### src/rtl/reg_wb_arbiter_if.sv
// rtl/reg_wb_arbiter_if.sv - writeback request, register file write and scoreboard query bundle
interface reg_wb_arbiter_if #(
    parameter int reg_sel_width = 5,
    parameter int data_width    = 32
);
    logic                     alu_req;
    logic [reg_sel_width-1:0] alu_sel;
    logic [data_width-1:0]    alu_data;
    logic                     alu_ack;
    logic                     mem_req;
    logic [reg_sel_width-1:0] mem_sel;
    logic [data_width-1:0]    mem_data;
    logic                     mem_ack;
    logic                     wr_req;
    logic [reg_sel_width-1:0] wr_sel;
    logic [data_width-1:0]    wr_data;
    logic                     issue_req;
    logic [reg_sel_width-1:0] issue_sel;
    logic [reg_sel_width-1:0] rs1_sel;
    logic [reg_sel_width-1:0] rs2_sel;
    logic                     rs1_busy;
    logic                     rs2_busy;
    logic                     idle;

    modport master (
        output alu_req, alu_sel, alu_data, mem_req, mem_sel, mem_data,
        output issue_req, issue_sel, rs1_sel, rs2_sel,
        input  alu_ack, mem_ack, wr_req, wr_sel, wr_data, rs1_busy, rs2_busy, idle
    );

    modport slave (
        input  alu_req, alu_sel, alu_data, mem_req, mem_sel, mem_data,
        input  issue_req, issue_sel, rs1_sel, rs2_sel,
        output alu_ack, mem_ack, wr_req, wr_sel, wr_data, rs1_busy, rs2_busy, idle
    );
endinterface

### src/rtl/reg_wb_arbiter.sv
// rtl/reg_wb_arbiter.sv - round-robin ALU/load writeback arbiter with busy-bit scoreboard
module reg_wb_arbiter #(
    parameter int reg_sel_width = 5,
    parameter int num_regs      = 2**reg_sel_width,
    parameter int data_width    = 32
) (
    input  logic            clk,
    input  logic            rst,
    reg_wb_arbiter_if.slave bus
);
    typedef enum logic {GRANT_ALU, GRANT_MEM} grant_t;

    grant_t                   last_grant, last_grant_next;
    logic                     grant_alu, grant_mem, grant_any;
    logic [reg_sel_width-1:0] win_sel;
    logic [data_width-1:0]    win_data;
    logic [num_regs-1:0]      busy, busy_next;
    logic                     wr_req_q;
    logic [reg_sel_width-1:0] wr_sel_q;
    logic [data_width-1:0]    wr_data_q;

    always_ff @(posedge clk) begin
        if (!rst) last_grant <= GRANT_MEM;
        else      last_grant <= last_grant_next;
    end

    // Under contention the requester that did not win last time gets the port.
    always_comb begin
        grant_alu       = 1'b0;
        grant_mem       = 1'b0;
        last_grant_next = last_grant;
        if (rst) begin
            if (bus.alu_req && (!bus.mem_req || last_grant == GRANT_MEM))
                grant_alu = 1'b1;
            else if (bus.mem_req)
                grant_mem = 1'b1;
        end
        if (grant_alu) last_grant_next = GRANT_ALU;
        if (grant_mem) last_grant_next = GRANT_MEM;
    end

    assign grant_any = grant_alu | grant_mem;
    assign win_sel   = grant_alu ? bus.alu_sel  : bus.mem_sel;
    assign win_data  = grant_alu ? bus.alu_data : bus.mem_data;

    // A write to register 0 is acked and consumes its turn but never reaches the port.
    always_ff @(posedge clk) begin
        if (!rst) begin
            wr_req_q  <= 1'b0;
            wr_sel_q  <= '0;
            wr_data_q <= '0;
        end else begin
            wr_req_q <= grant_any && (win_sel != '0);
            if (grant_any) begin
                wr_sel_q  <= win_sel;
                wr_data_q <= win_data;
            end
        end
    end

    // Set is applied after clear so an issue to the register being written keeps it busy.
    always_comb begin
        busy_next = busy;
        if (wr_req_q)
            busy_next[wr_sel_q] = 1'b0;
        if (bus.issue_req && bus.issue_sel != '0)
            busy_next[bus.issue_sel] = 1'b1;
        busy_next[0] = 1'b0;
    end

    always_ff @(posedge clk) begin
        if (!rst) busy <= '0;
        else      busy <= busy_next;
    end

    assign bus.alu_ack  = grant_alu;
    assign bus.mem_ack  = grant_mem;
    assign bus.wr_req   = wr_req_q;
    assign bus.wr_sel   = wr_sel_q;
    assign bus.wr_data  = wr_data_q;
    assign bus.rs1_busy = busy[bus.rs1_sel];
    assign bus.rs2_busy = busy[bus.rs2_sel];
    assign bus.idle     = (busy == '0) && !wr_req_q;
endmodule

### src/flat_wrapper.sv
// flat-port wrapper written by rule: the top's interface ports become plain ports
module reg_wb_arbiter_flat 
#(
    parameter int reg_sel_width = 5,
    parameter int num_regs      = 2**reg_sel_width,
    parameter int data_width    = 32
)
  (clk, rst, bus_alu_req, bus_alu_sel, bus_alu_data, bus_mem_req, bus_mem_sel, bus_mem_data, bus_issue_req, bus_issue_sel, bus_rs1_sel, bus_rs2_sel, bus_alu_ack, bus_mem_ack, bus_wr_req, bus_wr_sel, bus_wr_data, bus_rs1_busy, bus_rs2_busy, bus_idle);
  reg_wb_arbiter_if #(.reg_sel_width(reg_sel_width), .data_width(data_width)) bus_i ();
  input  logic clk;
  input  logic rst;
  input wire logic [$bits(bus_i.alu_req)-1:0] bus_alu_req;
  input wire logic [$bits(bus_i.alu_sel)-1:0] bus_alu_sel;
  input wire logic [$bits(bus_i.alu_data)-1:0] bus_alu_data;
  input wire logic [$bits(bus_i.mem_req)-1:0] bus_mem_req;
  input wire logic [$bits(bus_i.mem_sel)-1:0] bus_mem_sel;
  input wire logic [$bits(bus_i.mem_data)-1:0] bus_mem_data;
  input wire logic [$bits(bus_i.issue_req)-1:0] bus_issue_req;
  input wire logic [$bits(bus_i.issue_sel)-1:0] bus_issue_sel;
  input wire logic [$bits(bus_i.rs1_sel)-1:0] bus_rs1_sel;
  input wire logic [$bits(bus_i.rs2_sel)-1:0] bus_rs2_sel;
  output wire logic [$bits(bus_i.alu_ack)-1:0] bus_alu_ack;
  output wire logic [$bits(bus_i.mem_ack)-1:0] bus_mem_ack;
  output wire logic [$bits(bus_i.wr_req)-1:0] bus_wr_req;
  output wire logic [$bits(bus_i.wr_sel)-1:0] bus_wr_sel;
  output wire logic [$bits(bus_i.wr_data)-1:0] bus_wr_data;
  output wire logic [$bits(bus_i.rs1_busy)-1:0] bus_rs1_busy;
  output wire logic [$bits(bus_i.rs2_busy)-1:0] bus_rs2_busy;
  output wire logic [$bits(bus_i.idle)-1:0] bus_idle;
  assign bus_i.alu_req = bus_alu_req;
  assign bus_i.alu_sel = bus_alu_sel;
  assign bus_i.alu_data = bus_alu_data;
  assign bus_i.mem_req = bus_mem_req;
  assign bus_i.mem_sel = bus_mem_sel;
  assign bus_i.mem_data = bus_mem_data;
  assign bus_i.issue_req = bus_issue_req;
  assign bus_i.issue_sel = bus_issue_sel;
  assign bus_i.rs1_sel = bus_rs1_sel;
  assign bus_i.rs2_sel = bus_rs2_sel;
  assign bus_alu_ack = bus_i.alu_ack;
  assign bus_mem_ack = bus_i.mem_ack;
  assign bus_wr_req = bus_i.wr_req;
  assign bus_wr_sel = bus_i.wr_sel;
  assign bus_wr_data = bus_i.wr_data;
  assign bus_rs1_busy = bus_i.rs1_busy;
  assign bus_rs2_busy = bus_i.rs2_busy;
  assign bus_idle = bus_i.idle;
  reg_wb_arbiter #(.reg_sel_width(reg_sel_width), .num_regs(num_regs), .data_width(data_width)) u_core (.clk(clk), .rst(rst), .bus(bus_i));
endmodule
### config.mk
export PLATFORM = asap7
export DESIGN_NAME = reg_wb_arbiter_flat
export DESIGN_NICKNAME = d
export VERILOG_FILES = /design/src/rtl/reg_wb_arbiter_if.sv /design/src/rtl/reg_wb_arbiter.sv /design/src/flat_wrapper.sv
export SDC_FILE = /design/constraint.sdc
export NUM_CORES = 1
export LEC_CHECK = 0
export BUFFER_PORTS_ARGS = -buffer_cell BUFx3_ASAP7_75t_R
export CAP_MARGIN = 10
export CORE_MARGIN = 3
export CORE_UTILIZATION = 40
export CORNER = BC
export DETAILED_ROUTE_END_ITERATION = 10
export PLACE_DENSITY = 0.66
export REMOVE_ABC_BUFFERS = 1
export SLEW_MARGIN = 20
export SYNTH_ARGS = -nofsm -noshare
export SYNTH_HDL_FRONTEND = slang
export SYNTH_SLANG_ARGS = --single-unit
### constraint.sdc
# times in ps, capacitances in fF
create_clock -name clk -period 205 [get_ports clk]
set_input_delay 30.75 -clock clk [delete_from_list [all_inputs] [get_ports clk]]
set_output_delay 30.75 -clock clk [all_outputs]
set_load 0.5 [all_outputs]
-- Word level (Yosys, flattened, before mapping)
Cells that the tools add are included.
- memories kept: 0
- bits in latches: 0
- output and inout bits: 43
- word-level logic and storage cells: 47
- input port bits: 94
- RAM bits: 0
- flip-flop bits (word level): 71
- bits in read-only memories: 0
- multipliers: 0
- div/mod/pow operators: 0
- reduce and logical (&&, ||, !) cells: 13
- bitwise logic cells: 5
- magnitude comparators: 6
- eq/ne operators: 0
- $add $sub $neg: 0
- muxes and demuxes: 17
- shifts and indexed selects: 0
- operators with widths (kind ; count):
    $mux 32 ; 3
    $and 32x32->32 ; 1
    $logic_not 32->1 ; 1
    $not 32->32 ; 1
    $or 32x32->32 ; 1
    $lt 5x6->1 const B ; 4
    $bmux 1 s5 ; 2
    $demux 1 s5 ; 2
    $ge 5x1->1 const B ; 2
    $reduce_bool 5->1 ; 2
    $mux 1 ; 9
    $logic_and 1x1->1 ; 6
    $mux 5 ; 1
    $logic_not 1->1 ; 2
    $reduce_or 2->1 ; 1
    $logic_or 1x1->1 ; 1
    $not 1->1 ; 1
    $or 1x1->1 ; 1

-- Depth between registers and ports, before layout
Gate-level depths: netlist of the first run.
- depth after elaboration: 9
- gate-level depth with buffers: 9
- mapped depth without buffers: 6

-- Worst setup path before layout of the first run
Ideal clock, no wire load.
- kind: in2out
- start point: in bus_rs1_sel[0]
- end point: out bus_rs1_busy
- stages on the path: 6
- arrival: 151.2 ps
- setup slack: 23.0 ps
- path through: BUFx2 > NOR2x1 > OA211x2 > AO21x1 > OR5x1 > AND4x1
- cells in the longest elaborated chain, start to end: 2
- RTL lines (element ; RTL line ; text):
    from (decl) ; flat_wrapper.sv:20 ; input wire logic [$bits(bus_i.rs1_sel)-1:0] bus_rs1_sel;
    $bmux 1 s5 ; reg_wb_arbiter.sv:81 ; assign bus.rs1_busy = busy[bus.rs1_sel];
    $mux 1 (not written as such) ; reg_wb_arbiter.sv:81 ;
    to (decl) ; flat_wrapper.sv:27 ; output wire logic [$bits(bus_i.rs1_busy)-1:0] bus_rs1_busy;
Every way passes these cells. The select of a mux whose other input is x is not followed.

-- Worst setup path after layout of the first run
- start point: reg u_core.busy[20]
- end point: out bus_rs1_busy
- cells in the longest elaborated chain, start to end: 2
- RTL lines (element ; RTL line ; text):
    from (decl) ; reg_wb_arbiter.sv:17 ; logic [num_regs-1:0] busy, busy_next;
    from (signal assigned) ; reg_wb_arbiter.sv:73 ; else busy <= busy_next;
    $bmux 1 s5 ; reg_wb_arbiter.sv:81 ;
    $mux 1 (not written as such) ; reg_wb_arbiter.sv:81 ;
Every way passes these cells. The select of a mux whose other input is x is not followed.

==> results of run 1 <==
-- kinds of logic (layout without fill, tap and decap cells) --
kind of cell	Yosys count	after routing	share of synthesized area
AO/OA/AOI/OAI	180	180	0.320
AND/OR/NAND/NOR	164	164	0.241
buffers and inverters	109	244	0.108
flip-flops	70	70	0.331
-- how the worst max path moves through the flow --
stage,startpoint,end,slack [ps],cells past startpoint
2_1_floorplan,u_core.last_grant,u_core.bus.wr_data[0],-6,5
3_3_place_gp,bus_rs1_sel[1],bus_rs1_busy,-4,7
3_5_place_dp,bus_rs1_sel[1],bus_rs1_busy,-5,7
4_1_cts,u_core.busy[9],bus_rs2_busy,-30,6
5_1_grt,u_core.busy[20],bus_rs1_busy,-36,6
6_report,u_core.busy[20],bus_rs1_busy,-28,6
-- layout by cell type (no fill, tap or decap), drive strengths merged --
cell	instances
OA211	22
OR2	6
OR3	8
NOR2	53
AO222	4
AND3	20
OR5	4
AND4	15
OR4	6
AO21	45
DFFHQN	70
BUF	166
AO22	33
INV	78
NAND2	19
OAI21	16
OA21	44
AND5	4
AOI21	16
AND2	29
-- metrics by stage --
stage / std cells / cell area, um2 / hold WS (ps) / setup TNS, ps / power, mW
2_1_floorplan: 487 / 58.3 / 26.5 / -192 / 0.724
3_3_place_gp: 722 / 73.7 / 46.0 / -5.61 / 0.866
3_5_place_dp: 722 / 73.7 / 46.5 / -7.36 / 0.868
4_1_cts: 746 / 76.2 / 7.26 / -85.3 / 1.24
5_1_grt: 748 / 76.5 / 5.27 / -101 / 1.27
6_report: 748 / 76.5 / 8.60 / -79.0 / 1.23
-- power by group --
| part | switching, mW | internal [mW] |
|---|---|---|
| combinational | 0.126 | 0.159 |
| sequential | 0.0211 | 0.545 |
| clock | 0.197 | 0.183 |
-- worst reg2reg max path: stages, from the launching register on --
cell      delay, ps
DFFHQNx1         43
AO21x2           23
INVx2             8
OR2x2            31
BUFx3            31
NOR2x1           11
OA21x2           16
-- registers in the layout, summed over array words and instances (netlist names) --
name and cells:
u_core.bus.wr_req 1, u_core.last_grant 1, u_core.bus.wr_data 32, u_core.busy 31, u_core.bus.wr_sel 5
-- what timing repair did --
item,CTS,global route
hold endpoints to repair,1,0
hold buffers,2,0
gates cloned,0,0
resized for setup,5,4
pin swaps,12,6
setup buffers,6,2
setup endpoints to repair,5,5
-- final cells by class --
cell class                 instances  area, um2
fill                             810       73.8
inverter                          73       3.21
timing repair buffer             155       13.8
tap                               90       2.62
clock buffer                      11       1.39
sequential                        70       20.5
multi-input combinational        344       34.7
clock inverter                     5      0.365
-- metal layers --
metal	up-vias	track usage	part of all wire
M4	61	0.0720	0.22
M6	0	0	0
M7	-	0	0
M5	8	0.0269	0.061
M2	2547	0.103	0.33
M3	296	0.0986	0.39
M1	2064	-	-
==> out/qor.csv, run 1 <==
stage,metric,value,unit
run_status,run_status,finished with violations,
run_status,violations,negative setup slack,
global_routing,track_usage,0.0599,
drt,wl_per_cell,2.30,um
floorplan,die_area,339,um2
place,portBuffers,136,
place,place_hpwl,1420,um
setup_path,critical_path.top_delay_family,simple AND/OR/NAND/NOR gates,
worst_hold_path,whs_endpoint,u_core.bus.wr_data[18],
sta,slew_viol_final,0,
setup_path,critPathArrivalTime,202,ps
setup_path,path_class,reg -> out,
setup_path,cpPeakStageDelay,47,ps
clock_network,clock-sinks,70,
clock_network,cts_tree,built,
setup_path,reg2reg_to,u_core.bus.wr_data[29],
sta,finalHoldViolations,0,
logic_synthesis,yosys_most_used_dff,DFFHQNx1,
clock_network,cts_root_buf,BUFx4,
logic_synthesis,yosysTopAreaCellShare,0.331,
logic_synthesis,ys_seq_elements,70,
floorplan,std_cell_rows,45,
logic_synthesis,synth.most_common_cell,INVx1,
place,place_ws,-4.53,ps
floorplan,start_util,0.411,
cells_and_area,area_growth,23.9,%
setup_path,r2r_setup_slack,35,ps
cells_and_area,postLayoutCoreUtil,0.509,
logic_synthesis,synth_async_sr_flop_share,0,
flow_run,maxCapViolations,0,
global_routing,grt_start_max_net_pins,70,
floorplan,chipWidth,18.4,um
drt,m2_length,563,um
sta,tightest_slew,146,ps
drt,route.m4.wl,385,um
power,power_density,16100,nW/um2
global_routing,grt_pass1_vias,4836,
worst_hold_path,holdPathStages,3,
power,p_leak,50.1,nW
logic_synthesis,yosysTopAreaCell,DFFHQNx1,
setup_path,r2r_cells,6,
logic_synthesis,syn_avg_cell_area,0.118,um2
sta,fin_crit_sh,1.14,
logic_synthesis,ys_warn_count,1,
logic_synthesis,yosys-top-cells-area,"DFFHQNx1 33%, NOR2x1 7.5%, OA21x2 7.3%",
global_routing,grt-ovfl-total,0,
cells_and_area,num-nets-final,747,
clock_network,htreeDepth,3,
power,vdd_drop_max,4.41,mV
clock_network,clock_latency,47,ps
sta,setup_ws,-28.0,ps
floorplan,ios,137,
drt,drc,0,
drt,m3WireLength,662,um
floorplan,fp.coreArea,150,um2
sta,fmax,4290,MHz
logic_synthesis,synthCells,523,
place,gp_congestion,0.582,
setup_path,rr_startpoint,u_core.last_grant,
cells_and_area,drive_gt1_frac,0.427,
drt,dr.pass1.iters,4,
sta,max_slew_margin,0.543,
global_routing,grt_pass1_wl,2590,um
setup_path,worst_setup_path_start_kind,flip-flop,
sta,finalClockSkew,2.79,ps
clock_network,cts_max_path_buffers,2,
cells_and_area,n_antenna_cell,0,
setup_path,critPathBufInv,1,
setup_path,critPathSlowestCell,DFFHQNx1,
worst_hold_path,hold_class,in -> reg,
clock_network,cts-buffers-inserted,9,
logic_synthesis,ys_seq_area_frac,0.331,
logic_synthesis,ys_types,24,
setup_path,endpoint_kind,primary output,
floorplan,die_y,18.4,um
setup_path,crit_fanout,3,
setup_path,crit_chain,NOR2x1 -> AO21x1 -> AO222x2 -> OR4x1 -> AND4x1 -> BUFx3,
setup_path,crit_required,174,ps
sta,setup_viol,3,
drt,drt-total-wl,1720,um
sta,rsz0062_at_grt,true,
drt,antenna_left,0,
logic_synthesis,synth_area,61.7,um2
drt,drt_iter0_drc,87,
clock_network,clk_pin_slew,18,ps
drt,vias,4976,
drt,viasPerCell,6.65,
worst_hold_path,hold_path.startpoint,bus_mem_data[18],
logic_synthesis,synth_top_cells_by_count,"72 x INVx1, 70 x DFFHQNx1, 53 x NOR2x1",
sta,period_needed,233,ps
No activity file was read; power rests on OpenSTA's default activity.
==> run 2: changes to the inputs <==
--- a/config.mk
+++ b/config.mk
@@ -7,6 +7,7 @@
 export LEC_CHECK = 0
 export BUFFER_PORTS_ARGS = -buffer_cell BUFx3_ASAP7_75t_R
 export CAP_MARGIN = 10
+export CORE_ASPECT_RATIO = 0.8
 export CORE_MARGIN = 3
 export CORE_UTILIZATION = 40
 export CORNER = BC
==> out/qor.csv, run 2 (synthesis gave the netlist of run 1 again) <==
stage,metric,value,unit
run_status,run_status,finished with violations,
run_status,violations,negative setup slack,
cells_and_area,postLayoutCoreUtil,0.509,
power,p_leak,50.0,nW
cells_and_area,fillers,787,
setup_path,critPathArrivalTime,203,ps
floorplan,fp.coreArea,149,um2
power,power,1.21,mW
clock_network,cts-buffers-inserted,9,
global_routing,use_m2,0.120,
sta,setup_ws,-28.6,ps
setup_path,crit_chain,NOR2x1 -> AO21x1 -> AO222x2 -> OR4x1 -> AND4x1 -> BUFx3,
drt,vias,5219,
drt,antenna_left,0,
cells_and_area,layout_commonest_cell,BUFx3,
sta,period_needed,234,ps
cells_and_area,stdcell_area,76.1,um2
drt,wl_per_cell,2.45,um
clock_network,clk_pin_slew,16,ps
clock_network,cts_root_buf,BUFx4,
power,seqPwrFrac,0.470,
sta,rsz0062_at_grt,true,
setup_path,endpoint_kind,primary output,
sta,setup_viol,3,
clock_network,clock_latency,46,ps
drt,drc,0,
sta,finalClockSkew,2.35,ps
drt,viasPerCell,7.07,
global_routing,busiest_layer,M2,
power,p_sw_frac,0.267,
floorplan,std_cell_rows,40,
power,switchingPower,0.322,mW
clock_network,clock-sinks,70,
global_routing,track_usage,0.0627,
global_routing,use_m3,0.114,
global_routing,grt_pass1_wl,2700,um
worst_hold_path,hold_class,in -> reg,
cells_and_area,area_growth,23.2,%
sta,whs,9.01,ps
clock_network,cts_max_path_buffers,2,
place,post_dp_cell_area,73.5,um2
setup_path,critical_path.top_delay_family,flip-flops,
setup_path,crit_fanout,3,
setup_path,crit_required,174,ps
power,power_density,15900,nW/um2
setup_path,path_class,reg -> out,
sta,fin_crit_sh,1.14,
cells_and_area,mostFrequentLayoutCells,"151 x BUFx3, 72 x INVx1, 66 x DFFHQNx1, 53 x NOR2x1",
clock_network,htreeDepth,3,
clock_network,cts_tree,built,
drt,drt-total-wl,1810,um
place,place_hpwl,1480,um
setup_path,worst_setup_path_start_kind,flip-flop,
floorplan,die_area,340,um2
cells_and_area,drive_gt1_frac,0.429,
drt,dr.pass1.iters,4,
sta,fmax,4280,MHz
place,place_ws,-5.21,ps
power,internal_power,0.884,mW
sta,finalHoldViolations,0,
floorplan,start_util,0.413,
cells_and_area,num-nets-final,748,
sta,tightest_slew,131,ps
global_routing,grt_use_m4,0.0395,
sta,max_slew_margin,0.592,
cells_and_area,largest_reg_flops,32,
power,vdd_drop_max,5.08,mV
setup_path,critPathSlowestCell,DFFHQNx1,
global_routing,grt-ovfl-total,0,
cells_and_area,n_antenna_cell,0,
power,pwr-share-comb,0.236,
floorplan,ios,137,
drt,drt_iter0_drc,119,
place,portBuffers,136,
place,gp_congestion,0.567,
sta,slew_viol_final,0,
global_routing,grt_start_max_net_pins,67,
power,clkPwrFrac,0.293,
setup_path,cpPeakStageDelay,49,ps
floorplan,chipWidth,19.9,um
flow_run,maxCapViolations,0,
setup_path,critPathBufInv,1,
floorplan,die_y,17.1,um
global_routing,grt_pass1_vias,4940,
[run 2: cell types whose count changed in the layout (fill, tap and decap cells not counted)]
| cell | change |
|---|---|
| DFFHQNx1 | -1 |
| BUFx4f | +2 |
| BUFx2 | +3 |
| BUFx3 | +2 |
| DFFHQNx2 | +1 |
| BUFx12 | -1 |
| BUFx6f | -1 |
| INVx3 | -5 |
[run 2: timing repair]
item                       CTS  global route
resized for setup            5             5
hold endpoints to repair     1             0
hold buffers                 2             0
gates cloned                 0             0
pin swaps                   10            10
setup buffers                4             3
setup endpoints to repair    5             5
[run 2: area by class of cell]
cell class              count  area [um2]  area share
flip-flops and latches     70        20.5       0.269
clock buffers              15        1.60      0.0211
inverters                  73        3.21      0.0422
repair buffers            156        13.8       0.181
well taps                  80        2.33      0.0307
multi-input cells         344        34.7       0.456
[run 2: worst paths after layout]
path | start | end | slack, ps | depth (start not counted)
worst min register to register | u_core.bus.wr_data[19] | u_core.bus.wr_data[19] | 52 | 2
worst min-delay path | bus_mem_req | u_core.last_grant | 9 | 4
worst max-delay path | u_core.busy[12] | bus_rs2_busy | -29 | 6
worst max register to register | u_core.last_grant | u_core.bus.wr_data[23] | 43 | 6
[run 2: metal layers]
layer  wire length [um]  vias to the layer above
M7                    0                        -
M4                  219                      128
M3                  776                      321
M5                  168                        2
M6                    0                        0
M1                    -                     2065
M2                  644                     2703
[run 2: power groups by stage]
stage	clock, mW	combinational (mW)	sequential [mW]
floorplan	0	0.142	0.582
global placement	0	0.282	0.585
detailed placement	0	0.283	0.585
CTS	0.358	0.286	0.567
global route	0.375	0.300	0.568
finish	0.354	0.285	0.567
[run 2: worst reg2reg max path, stage by stage (launching register included)]
cell and delay [ps]:
DFFHQNx1 42, AO21x2 21, INVx2 7, OR2x2 30, BUFx3 28, NOR2x1 11, OA21x2 16
[run 2: metrics by stage]
stage	cells	TNS (ps)
after global routing	738	-98.5
after floorplan	487	-192
after global placement	714	-5.49
after detailed placement	714	-8.88
after CTS	735	-86.7
final	738	-79.0
